--- src/rtl/seg7_monitor.sv ---
// Receive-side monitor for a gfedcba segment bus: decodes each sampled pattern back to a
// hex digit, infers the counting direction and flags illegal patterns and sequence breaks.
module seg7_monitor #(
   parameter int unsigned MODULO = 6,
   parameter int unsigned ERR_W  = 8
) (
   input  logic             clk,
   input  logic             reset,
   input  logic             seg_valid,
   input  logic [6:0]       segs,
   output logic [3:0]       digit,
   output logic             digit_ok,
   output logic             dir_out,
   output logic             locked,
   output logic             seq_err,
   output logic             invalid_pat,
   output logic [ERR_W-1:0] err_count
);

   localparam logic [3:0] MaxVal = 4'(MODULO - 1);

   typedef enum logic [1:0] {StIdle, StFirst, StLocked} state_e;

   state_e           state_q, state_d;
   logic [3:0]       last_q, last_d;
   logic             dir_q, dir_d;
   logic             seq_err_q, seq_err_d;
   logic             inv_q, inv_d;
   logic [ERR_W-1:0] err_q, err_d;

   logic       hit, legal, bump;
   logic [3:0] dec_val, inc, dec, fwd, bwd;

   always_comb begin
      hit     = 1'b1;
      dec_val = 4'h0;
      case (segs)
         7'b0111111: dec_val = 4'h0;
         7'b0000110: dec_val = 4'h1;
         7'b1011011: dec_val = 4'h2;
         7'b1001111: dec_val = 4'h3;
         7'b1100110: dec_val = 4'h4;
         7'b1101101: dec_val = 4'h5;
         7'b1111101: dec_val = 4'h6;
         7'b0000111: dec_val = 4'h7;
         7'b1111111: dec_val = 4'h8;
         7'b1101111: dec_val = 4'h9;
         7'b1110111: dec_val = 4'ha;
         7'b1111100: dec_val = 4'hb;
         7'b0111001: dec_val = 4'hc;
         7'b1011110: dec_val = 4'hd;
         7'b1111001: dec_val = 4'he;
         7'b1110001: dec_val = 4'hf;
         default:    hit     = 1'b0;
      endcase
   end

   assign legal = hit && ({1'b0, dec_val} < 5'(MODULO));
   assign inc   = (last_q == MaxVal) ? 4'h0 : last_q + 4'h1;
   assign dec   = (last_q == 4'h0) ? MaxVal : last_q - 4'h1;
   // With MODULO = 2 fwd == bwd, so the forward (up) reading always wins.
   assign fwd   = dir_q ? dec : inc;
   assign bwd   = dir_q ? inc : dec;

   always_ff @(posedge clk) begin
      if (reset) begin
         state_q   <= StIdle;
         last_q    <= 4'h0;
         dir_q     <= 1'b0;
         seq_err_q <= 1'b0;
         inv_q     <= 1'b0;
         err_q     <= '0;
      end else begin
         state_q   <= state_d;
         last_q    <= last_d;
         dir_q     <= dir_d;
         seq_err_q <= seq_err_d;
         inv_q     <= inv_d;
         err_q     <= err_d;
      end
   end

   always_comb begin
      state_d   = state_q;
      last_d    = last_q;
      dir_d     = dir_q;
      seq_err_d = 1'b0;
      inv_d     = 1'b0;
      err_d     = err_q;
      bump      = 1'b0;
      if (seg_valid) begin
         if (!legal) begin
            inv_d   = 1'b1;
            bump    = 1'b1;
            state_d = StIdle;
         end else begin
            last_d = dec_val;
            unique case (state_q)
               StIdle: state_d = StFirst;
               StFirst: begin
                  if (dec_val != last_q) begin
                     if (dec_val == inc) begin
                        dir_d   = 1'b0;
                        state_d = StLocked;
                     end else if (dec_val == dec) begin
                        dir_d   = 1'b1;
                        state_d = StLocked;
                     end
                  end
               end
               StLocked: begin
                  if (dec_val != last_q && dec_val != fwd) begin
                     if (dec_val == bwd) begin
                        dir_d = ~dir_q;
                     end else begin
                        seq_err_d = 1'b1;
                        bump      = 1'b1;
                        state_d   = StFirst;
                     end
                  end
               end
               default: state_d = StIdle;
            endcase
         end
      end
      if (bump && !(&err_q)) err_d = err_q + ERR_W'(1);
   end

   always_comb begin
      digit       = last_q;
      digit_ok    = (state_q != StIdle);
      locked      = (state_q == StLocked);
      dir_out     = dir_q;
      seq_err     = seq_err_q;
      invalid_pat = inv_q;
      err_count   = err_q;
   end

endmodule

--- config.mk ---
export PLATFORM = ihp-sg13g2
export DESIGN_NAME = seg7_monitor
export DESIGN_NICKNAME = d
export VERILOG_FILES = /design/src/rtl/seg7_monitor.sv
export SDC_FILE = /design/constraint.sdc
export NUM_CORES = 1
export LEC_CHECK = 0
export BUFFER_PORTS_ARGS = -buffer_cell sg13g2_buf_2
export CAP_MARGIN = 20
export CORE_MARGIN = 25
export CORE_UTILIZATION = 45
export DETAILED_ROUTE_END_ITERATION = 6
export HOLD_SLACK_MARGIN = 0.1
export SETUP_SLACK_MARGIN = 0.3
export SLEW_MARGIN = 25
export SYNTH_ARGS = -nofsm -noshare
export SYNTH_HDL_FRONTEND = slang
export SYNTH_SLANG_ARGS = --single-unit
--- constraint.sdc ---
create_clock -name clk -period 3.6 [get_ports clk]
set_input_delay 0.18 -clock clk [delete_from_list [all_inputs] [get_ports clk]]
set_output_delay 0.18 -clock clk [all_outputs]
set_load 0.01 [all_outputs]
==> flow_summary.json, run 1 <==
{
  "holdBufCountCts": 0,
  "max_slew_margin_pct": 88.18,
  "yosys.area.top_type": "dfrbpq_1",
  "port_buffers": 26,
  "min_path_type": "in2reg",
  "wl_per_cell_um": 20.17,
  "postSynthAreaPerCell_um2": 12.54,
  "r2r_start": "digit[3]",
  "postCtsSetupBuffers": 0,
  "clock_tree.root_cell": "buf_4",
  "outcome": "finished clean",
  "core_area_um2": 6477,
  "routed_wl_mm": 5.910,
  "netlist.area_leader.share_pct": 27.45,
  "yosys_register_bits": 17,
  "final_common_cell": "nor2_1",
  "hold_end": "err_count[5]",
  "finalSetupTns_ns": 0,
  "drive_gt1_share_pct": 13.65,
  "syn_area_um2": 3034,
  "globalRoutemetal3Util_pct": 8.163,
  "n_tap_cell": 0,
  "gp_congestion": 0.4880,
  "path_class": "in2reg",
  "synth.area.top_cells": "dfrbpq_1, nor2_1, nor3_1",
  "worst_slew_pin_slew_ns": 0.2963,
  "htree_levels": 2,
  "num-nets-final": 302,
  "synthCells": 242,
  "grt_max_degree": 9,
  "clock_latency_ns": 0.19,
  "grt-busiest-layer": "Metal2",
  "ant_nets": 0,
  "r2r_setup_slack_ns": 1.58,
  "fin_util_pct": 51.68,
  "max_clock_freq_mhz": 481.3,
  "powerDensity_nw_per_um2": 125.0,
  "dieWidth_um": 132.1,
  "metal4_length_um": 183,
  "track_usage_pct": 4.875,
  "fin_crit_ns": 2.078,
  "clk_pin_slew_ns": 0.04,
  "placed_area_um2": 3259,
  "cts_inserted_buffers": 5,
  "rsz0062_at_grt": "false",
  "hold_viol_final": 0,
  "fin_crit_sh_pct": 57.71,
  "initial_core_util_pct": 46.83,
  "wl_metal3_mm": 2.806,
  "drv_cap": 0,
  "reg2regPathDepth": 12,
  "setup_viol": 0,
  "dp_hpwl_mm": 4.848,
  "core.rowCount": 21,
  "vias": 1795,
  "yosysUniqueCellTypes": 36,
  "grt_pass1_vias": 1847,
  "hold_depth": 2,
  "antennaDiodeCount": 0,
  "hold_slack_ns": 0.1504,
  "die-area_um2": 17450,
  "clockBufferDepth": 2,
  "grt_remaining_overflow": 0,
  "crit_path_max_fanout": 8,
  "post_cts_resized": 0,
  "drt-initial-drc-count": 165,
  "vias_per_cell": 6.126,
  "cts.sinks": 17,
  "final_cell_mix": "nor2_1, nand2_1, buf_2",
  "antenna_found_initial": 0,
  "vdd_drop_max_mv": 0.8352,
  "cts_tree": "done",
  "p_leak_nw": 200.3,
  "drc": 0,
  "metal4_usage_pct": 0,
  "critPathRequiredTime_ns": 3.65,
  "yosysSeqAreaShare_pct": 27.45,
  "hold_start": "reset",
  "timing.rr.end": "err_count[5]",
  "startpoint_type": "input port",
  "fanout_violations": 0,
  "maxSlewViolCount": 0,
  "yosys_warnings": 1,
  "endpoint_kind": "register",
  "fp.dieH_um": 132.1,
  "io_pins": 27,
  "dr.pass1.iters": 4,
  "stdcell_area_um2": 3348,
  "grt_pass1_wl_mm": 10.00,
  "synthToLayoutAreaGrowth_pct": 10.35,
  "skew_ns": 0.007308,
  "use_metal2_pct": 11.72,
  "drt-metal2-wl_mm": 2.920,
  "crit_arrival_ns": 2.13
}
==> final cells by class <==
cell class | count | area, um2
Fill cell | 417 | 3130
Clock buffer | 5 | 72.58
Timing Repair Buffer | 40 | 337.5
Multi-Input combinational cell | 196 | 1883
Sequential cell | 17 | 832.8
Clock inverter | 3 | 16.33
Tie cell | 17 | 123.4
Inverter | 15 | 81.65
==> Yosys cell counts (all sizes together) <==
library cell,count
buf,13
inv,15
nand2b,4
and2,5
tiehi,1
a221oi,8
nand2,27
a21oi,12
mux2,3
nor2,31
or2,4
or3,3
nand3,16
and4,2
and3,4
nand4,11
o21ai,15
xnor2,2
nor4,3
a22oi,7
a21o,4
dfrbpq,17
nand3b,1
xor2,1
nor2b,12
nor3,21
==> per-stage QoR <==
stage / power, mW / std cells / worst slack, ns
5_1_grt: 0.4385 / 293 / 1.269
4_1_cts: 0.4199 / 293 / 1.538
3_3_place_gp: 0.3202 / 285 / 1.404
3_5_place_dp: 0.3206 / 285 / 1.347
6_report: 0.4185 / 293 / 1.522
2_1_floorplan: 0.3111 / 258 / 1.924
==> cells by family (layout without fill, tap and decap cells) <==
kind of cell | after synthesis | count (layout) | share of synthesized area, %
AOI/OAI and AO/OA | 46 | 46 | 16.32
muxes | 3 | 3 | 1.794
buffers and inverters | 28 | 63 | 10.23
other | 1 | 17 | 0.2393
xor gates and xnor gates | 3 | 3 | 1.436
and+or+nand+nor | 144 | 144 | 42.53
DFF | 17 | 17 | 27.45
==> critical path: stages <==
cell      delay, ns
buf_2          0.07
buf_1          0.14
buf_1          0.16
nor2b_1        0.12
nand4_1        0.14
nand3_1        0.06
or3_1          0.16
nand2_2        0.09
nor2b_1        0.09
a221oi_1       0.28
a21o_2         0.23
buf_1          0.14
nand3_1        0.10
a221oi_1       0.15
==> metal layers <==
metal   part of all wire [%]  vias up
Metal3                    47       43
Metal2                    49      802
Metal5                     0        -
Metal4                   3.1        0
Metal1                     -      950
==> power breakdown <==
group / switching, mW / internal (mW) / total, mW
clock: 0.0465 / 0.0535 / 0.100
combinational: 0.0355 / 0.0219 / 0.0575
sequential: 0.00181 / 0.259 / 0.261
total: 0.0838 / 0.334 / 0.418
==> flip-flops by register name, summed over array words and instances, names as in the netlist <==
name / cells
err_count: 8
digit: 4
state_q: 2
dir_out: 1
invalid_pat: 1
seq_err: 1
==> worst max-delay path by stage <==
stage	start	to	slack, ns	cells after the start
after floorplan	digit[1]	err_count[5]	1.92	11
after global placement	segs[2]	err_count[5]	1.40	14
after detailed placement	segs[2]	err_count[5]	1.35	14
after CTS	segs[2]	err_count[6]	1.54	14
after global routing	segs[2]	err_count[6]	1.27	14
final	segs[2]	err_count[5]	1.52	14
Power figures use the tool's default switching activity.
==> inputs of run 2 (changes only) <==
==> constraint.sdc (replaced) <==
create_clock -name clk -period 2 [get_ports clk]
set_input_delay 0.1 -clock clk [delete_from_list [all_inputs] [get_ports clk]]
set_output_delay 0.1 -clock clk [all_outputs]
set_load 0.01 [all_outputs]
==> run 2 against run 1 <==
  * Final cell count is 8.2% higher
  * Sequential share of layout area is 1.8 points lower
  * Via count is 5.9% higher
  * Utilization is 4.4 points higher
  * Critical endpoint unchanged
  * Largest cell class unchanged
==> flow_summary.json, run 2 (synthesized netlist as in run 1, its figures left out) <==
{
  "outcome": "finished clean",
  "clk_pin_slew_ns": 0.04,
  "dr.pass1.iters": 4,
  "min_path_type": "in2reg",
  "htree_levels": 2,
  "drv_cap": 0,
  "cts.sinks": 17,
  "dieWidth_um": 132.1,
  "gp_congestion": 0.5051,
  "pwr-share-comb_pct": 15.7,
  "worst_slew_pin_slew_ns": 0.3066,
  "powerDensity_nw_per_um2": 213.4,
  "ant_nets": 0,
  "fanout_violations": 0,
  "startpoint": "digit[0]",
  "final_cell_mix": "buf_2, nor2_1, buf_1",
  "drive_gt1_share_pct": 18.93,
  "wl_per_cell_um": 20.21,
  "p_leak_nw": 190.1,
  "routed_wl_mm": 6.407,
  "finalSetupTns_ns": 0,
  "dp_hpwl_mm": 4.824,
  "cts_inserted_buffers": 5,
  "rsz0062_at_grt": "true",
  "fin_crit_ns": 1.675,
  "io_pins": 27,
  "vias": 1901,
  "grt_remaining_overflow": 0,
  "crit_chain": "or2_1 > o21ai_1 > mux2_1 > inv_1 > a221oi_1 > a221oi_1 > a21o_2 > buf_1 > nand3_1 > a221oi_1",
  "crit_path_max_fanout": 6,
  "clock_latency_ns": 0.19,
  "crit_arrival_ns": 1.72,
  "endpoint_kind": "register",
  "max_clock_freq_mhz": 597.1,
  "core.rowCount": 21,
  "antenna_found_initial": 0,
  "initial_core_util_pct": 46.83,
  "grt_pass1_vias": 1804,
  "drc": 0,
  "hold_start": "seg_valid",
  "fp.dieH_um": 132.1,
  "vias_per_cell": 5.997,
  "die-area_um2": 17450,
  "vdd_drop_max_mv": 1.881,
  "hold_viol_final": 0,
  "grt_max_degree": 9,
  "track_usage_pct": 4.898,
  "clockBufferDepth": 2,
  "p_sw_share_pct": 20.50,
  "power.share.clock_pct": 23.6,
  "skew_ns": 0.005398,
  "maxSlewViolCount": 0,
  "n_tap_cell": 0,
  "synthToLayoutAreaGrowth_pct": 19.68,
  "path_class": "reg2reg",
  "seqPwrFrac_pct": 60.7,
  "fin_crit_sh_pct": 83.74,
  "finalPower_mw": 0.7747,
  "slowest_delay_ns": 0.20,
  "num-nets-final": 326,
  "critPathRequiredTime_ns": 2.05,
  "final_common_cell": "buf_2",
  "core_area_um2": 6477,
  "startpoint_type": "register",
  "grt_pass1_wl_mm": 10.22,
  "internal_power_mw": 0.6157,
  "setup_viol": 0,
  "clock_tree.root_cell": "buf_4",
  "largest_reg_flops": 8,
  "port_buffers": 26,
  "cts_tree": "done",
  "critPathMostFrequentCell": "a221oi_1",
  "drt-initial-drc-count": 98,
  "switching_power_mw": 0.1588,
  "max_slew_margin_pct": 87.77,
  "cp_slowest_cell": "dfrbpq_2",
  "antennaDiodeCount": 0,
  "r2r_start": "digit[0]"
}
==> run 2: cell count changes in the layout (fill, tap and decap cells not counted), moves of 2 or more <==
| cell | change |
|---|---|
| dfrbpq_2 | +3 |
| inv_1 | -2 |
| buf_4 | +3 |
| inv_2 | +2 |
| buf_8 | +2 |
| buf_2 | +4 |
| nor3_2 | +2 |
| dfrbpq_1 | -3 |
| buf_1 | +14 |
| nor3_1 | -2 |
==> run 2: power by group through the flow <==
| stage | clock network [mW] | logic (mW) | registers, mW |
|---|---|---|---|
| after floorplan | 0 | 0.0842 | 0.476 |
| after global placement | 0 | 0.107 | 0.475 |
| after detailed placement | 0 | 0.107 | 0.475 |
| after CTS | 0.186 | 0.110 | 0.470 |
| after global routing | 0.205 | 0.135 | 0.471 |
| final | 0.183 | 0.122 | 0.470 |
==> run 2: layer usage <==
| metal | routed length (um) | vias to the layer above | global-route usage [%] |
|---|---|---|---|
| Metal1 | - | 1003 | - |
| Metal2 | 3252 | 845 | 11.46 |
| Metal3 | 2899 | 51 | 8.285 |
| Metal4 | 244 | 2 | 0.2098 |
| Metal5 | 10 | - | 0 |
==> run 2: final timing paths <==
kind	to	slack, ns	depth (start not counted)
worst min register to register	dir_out	0.32	2
worst max-delay path	err_count[5]	0.33	10
worst max register to register	err_count[5]	0.33	10
worst min-delay path	invalid_pat	0.13	3
==> run 2: worst max-delay path, delay by kind of cell, from the launching register on <==
kind                   cells  cell delay, ns
AO/OA/AOI/OAI              5            0.77
buffers and inverters      2            0.12
flip-flops                 1            0.20
multiplexers               1            0.20
AND/OR/NAND/NOR            2            0.23
==> run 2: per-stage QoR <==
| step | std cells | setup WS, ns | hold slack, ns | instance area (um2) | utilization, % |
|---|---|---|---|---|---|
| 3_3_place_gp | 291 | 0.1290 | 0.2755 | 3311 | 51.12 |
| 3_5_place_dp | 291 | 0.1115 | 0.2768 | 3311 | 51.12 |
| 6_report | 317 | 0.3251 | 0.1307 | 3631 | 56.05 |
| 4_1_cts | 305 | 0.3023 | 0.1232 | 3460 | 53.42 |
| 5_1_grt | 317 | 0.1845 | 0.1269 | 3631 | 56.05 |
| 2_1_floorplan | 258 | 0.3237 | 0.1952 | 3150 | - |
==> run 2: cell type report <==
cell class,instances,area [um2]
tie,17,123.4
timing repair buffer,64,582.4
multi-input combinational,196,1912
fill,397,2847
clock buffer,5,72.58
sequential,17,838.3
inverter,15,85.28
clock inverter,3,16.33
==> run 2: repair_timing <==
action | CTS | global route
gates resized for setup | 3 | 18
setup endpoints to repair | 7 | 11
hold endpoints to repair | 5 | 0
setup buffers | 5 | 12
gates cloned | 0 | 0
hold buffers | 1 | 0
pin swaps | 3 | 18
==> inputs of run 3 (changes only) <==
--- a/config.mk
+++ b/config.mk
@@ -11,6 +11,7 @@
 export CORE_UTILIZATION = 45
 export DETAILED_ROUTE_END_ITERATION = 6
 export HOLD_SLACK_MARGIN = 0.1
+export PLACE_DENSITY = 0.67
 export SETUP_SLACK_MARGIN = 0.3
 export SLEW_MARGIN = 25
 export SYNTH_ARGS = -nofsm -noshare
==> constraint.sdc (replaced) <==
create_clock -name clk -period 1.45 [get_ports clk]
set_input_delay 0.0725 -clock clk [delete_from_list [all_inputs] [get_ports clk]]
set_output_delay 0.0725 -clock clk [all_outputs]
set_load 0.01 [all_outputs]
==> run 3 against run 2 <==
  * First-iteration DRC count increased by 56%
  * Critical endpoint is now dir_out
  * Worst setup slack lost 0.60 ns
  * Via count up 15%
  * Utilization is 12 points higher
  * Sequential share of layout area shrank 4.1 points
  * Final cell count increased by 23%
  * Non-clock buffer count grew 72
  * The run now ends with negative setup slack unresolved
  * Highest routed layer is now Metal4
  * Maximum frequency shrank 3.0%
  * Largest cell class unchanged
  * Die area is the same
  * Largest power group unchanged
  * Flip-flop and latch count did not move
  * Global-route usage grew 0.75 points
  * Hold slack improved by 0.0027 ns
==> flow_summary.json, run 3 (synthesized netlist as in run 1, its figures left out) <==
{
  "gp_congestion": 0.4800,
  "maxSlewViolCount": 0,
  "track_usage_pct": 5.649,
  "min_path_type": "in2reg",
  "clk_pin_slew_ns": 0.04,
  "grt_pass1_vias": 2126,
  "stdcell_area_um2": 4400,
  "finalPower_mw": 1.125,
  "dp_hpwl_mm": 5.552,
  "critPathRequiredTime_ns": 1.51,
  "p_leak_nw": 151.8,
  "hold_slack_ns": 0.1333,
  "grt_max_degree": 9,
  "ant_nets": 0,
  "wl_per_cell_um": 19.04,
  "failed_checks": "negative setup slack",
  "cts_inserted_buffers": 5,
  "dieWidth_um": 132.1,
  "die-area_um2": 17450,
  "crit_arrival_ns": 1.78,
  "crit_chain": "or2_1 > o21ai_1 > mux2_1 > inv_2 > a221oi_1 > buf_1 > buf_1 > buf_1 > buf_1 > buf_2 > buf_1 > buf_1 > buf_2 > a21oi_2 > nor3_2",
  "clock_tree.root_cell": "buf_4",
  "use_metal2_pct": 13.98,
  "core_area_um2": 6477,
  "vias_per_cell": 5.596,
  "clockBufferDepth": 2,
  "metal4_usage_pct": 0.02623,
  "reg2regPathDepth": 15,
  "place_ws_ns": -0.3526,
  "initial_core_util_pct": 46.83,
  "cts.sinks": 17,
  "port_buffers": 26,
  "skew_ns": 0.003946,
  "htree_levels": 2,
  "fin_crit_ns": 1.726,
  "drc": 0,
  "num-nets-final": 398,
  "final_common_cell": "buf_1",
  "grt-busiest-layer": "Metal2",
  "vdd_drop_max_mv": 4.099,
  "powerDensity_nw_per_um2": 255.8,
  "hold_depth": 3,
  "antenna_found_initial": 0,
  "fp.dieH_um": 132.1,
  "antennaDiodeCount": 0,
  "multiInputGateArea_um2": 1983,
  "path_class": "reg2reg",
  "fillerInstances": 367,
  "cts_tree": "done",
  "dr.pass1.iters": 4,
  "vias": 2177,
  "routed_wl_mm": 7.408,
  "rsz0062_at_grt": "true",
  "drive_gt1_share_pct": 22.88,
  "fanout_violations": 0,
  "largest_reg_flops": 8,
  "outcome": "finished with violations",
  "core.rowCount": 21,
  "synthToLayoutAreaGrowth_pct": 45.04,
  "regArea_um2": 836.4,
  "max_slew_margin_pct": 91.43,
  "startpoint_type": "register",
  "final_cell_mix": "buf_1, buf_2, nand2_1",
  "worst_slack_ns": -0.2761,
  "clock_latency_ns": 0.18,
  "cp_slowest_cell": "dfrbpq_2",
  "hold_viol_final": 0,
  "grt_pass1_wl_mm": 11.87,
  "setup_viol": 12,
  "endpoint_kind": "register",
  "grt_remaining_overflow": 0,
  "n_tap_cell": 0,
  "max_clock_freq_mhz": 579.3,
  "io_pins": 27,
  "placed_area_um2": 3836,
  "critPathMostFrequentCell": "buf_1",
  "drt-initial-drc-count": 153,
  "globalRoutemetal3Util_pct": 9.133,
  "fin_crit_sh_pct": 119.0,
  "worst_slew_pin_slew_ns": 0.2149,
  "drv_cap": 0,
  "crit_path_max_fanout": 4,
  "slowest_delay_ns": 0.20
}
[run 3: layout make-up]
type / count / area share [%]
clock inverter: 3 / 0.3711
multi-input combinational: 196 / 45.07
sequential: 17 / 19.01
clock buffer: 5 / 1.649
tie: 17 / 2.804
inverter: 15 / 2.062
timing repair buffer: 136 / 29.03
[run 3: final timing paths]
check | start | end | slack (ns)
worst max-delay path | digit[0] | dir_out | -0.28
worst max register to register | digit[0] | dir_out | -0.28
worst min register to register | dir_out | dir_out | 0.31
worst min-delay path | seg_valid | invalid_pat | 0.13
[run 3: metrics by stage]
step	setup TNS (ns)	std cells	utilization (%)
after global routing	-3.812	389	67.93
final	-2.395	389	67.93
after detailed placement	-3.406	357	59.22
after floorplan	-1.149	258	-
after global placement	-2.767	357	59.22
after CTS	-1.705	380	63.39
[run 3: metal layers]
metal,routed length [um],up-vias,share of wire (%)
Metal4,407,0,5.5
Metal3,3143,84,42
Metal1,-,1142,-
Metal2,3857,951,52
Metal5,0,-,0
[run 3: worst max-delay path, delay by kind of cell (launching register included)]
family	cells	cell delay [ns]
DFF	1	0.20
and+or+nand+nor	2	0.17
AOI/OAI and AO/OA	3	0.45
muxes	1	0.16
buffers and inverters	9	0.60
[run 3: what timing repair did]
action / in CTS / in global routing
hold endpoints to repair: 5 / 0
pin swaps: 12 / 13
setup buffers: 14 / 9
hold buffers: 1 / 0
endpoints found under the setup margin: 15 / 15
resized for setup: 13 / 36
[run 3: power breakdown]
| part | switching, mW | internal (mW) |
|---|---|---|
| Sequential | 0.00454 | 0.644 |
| Clock | 0.107 | 0.133 |
| Combinational | 0.116 | 0.121 |
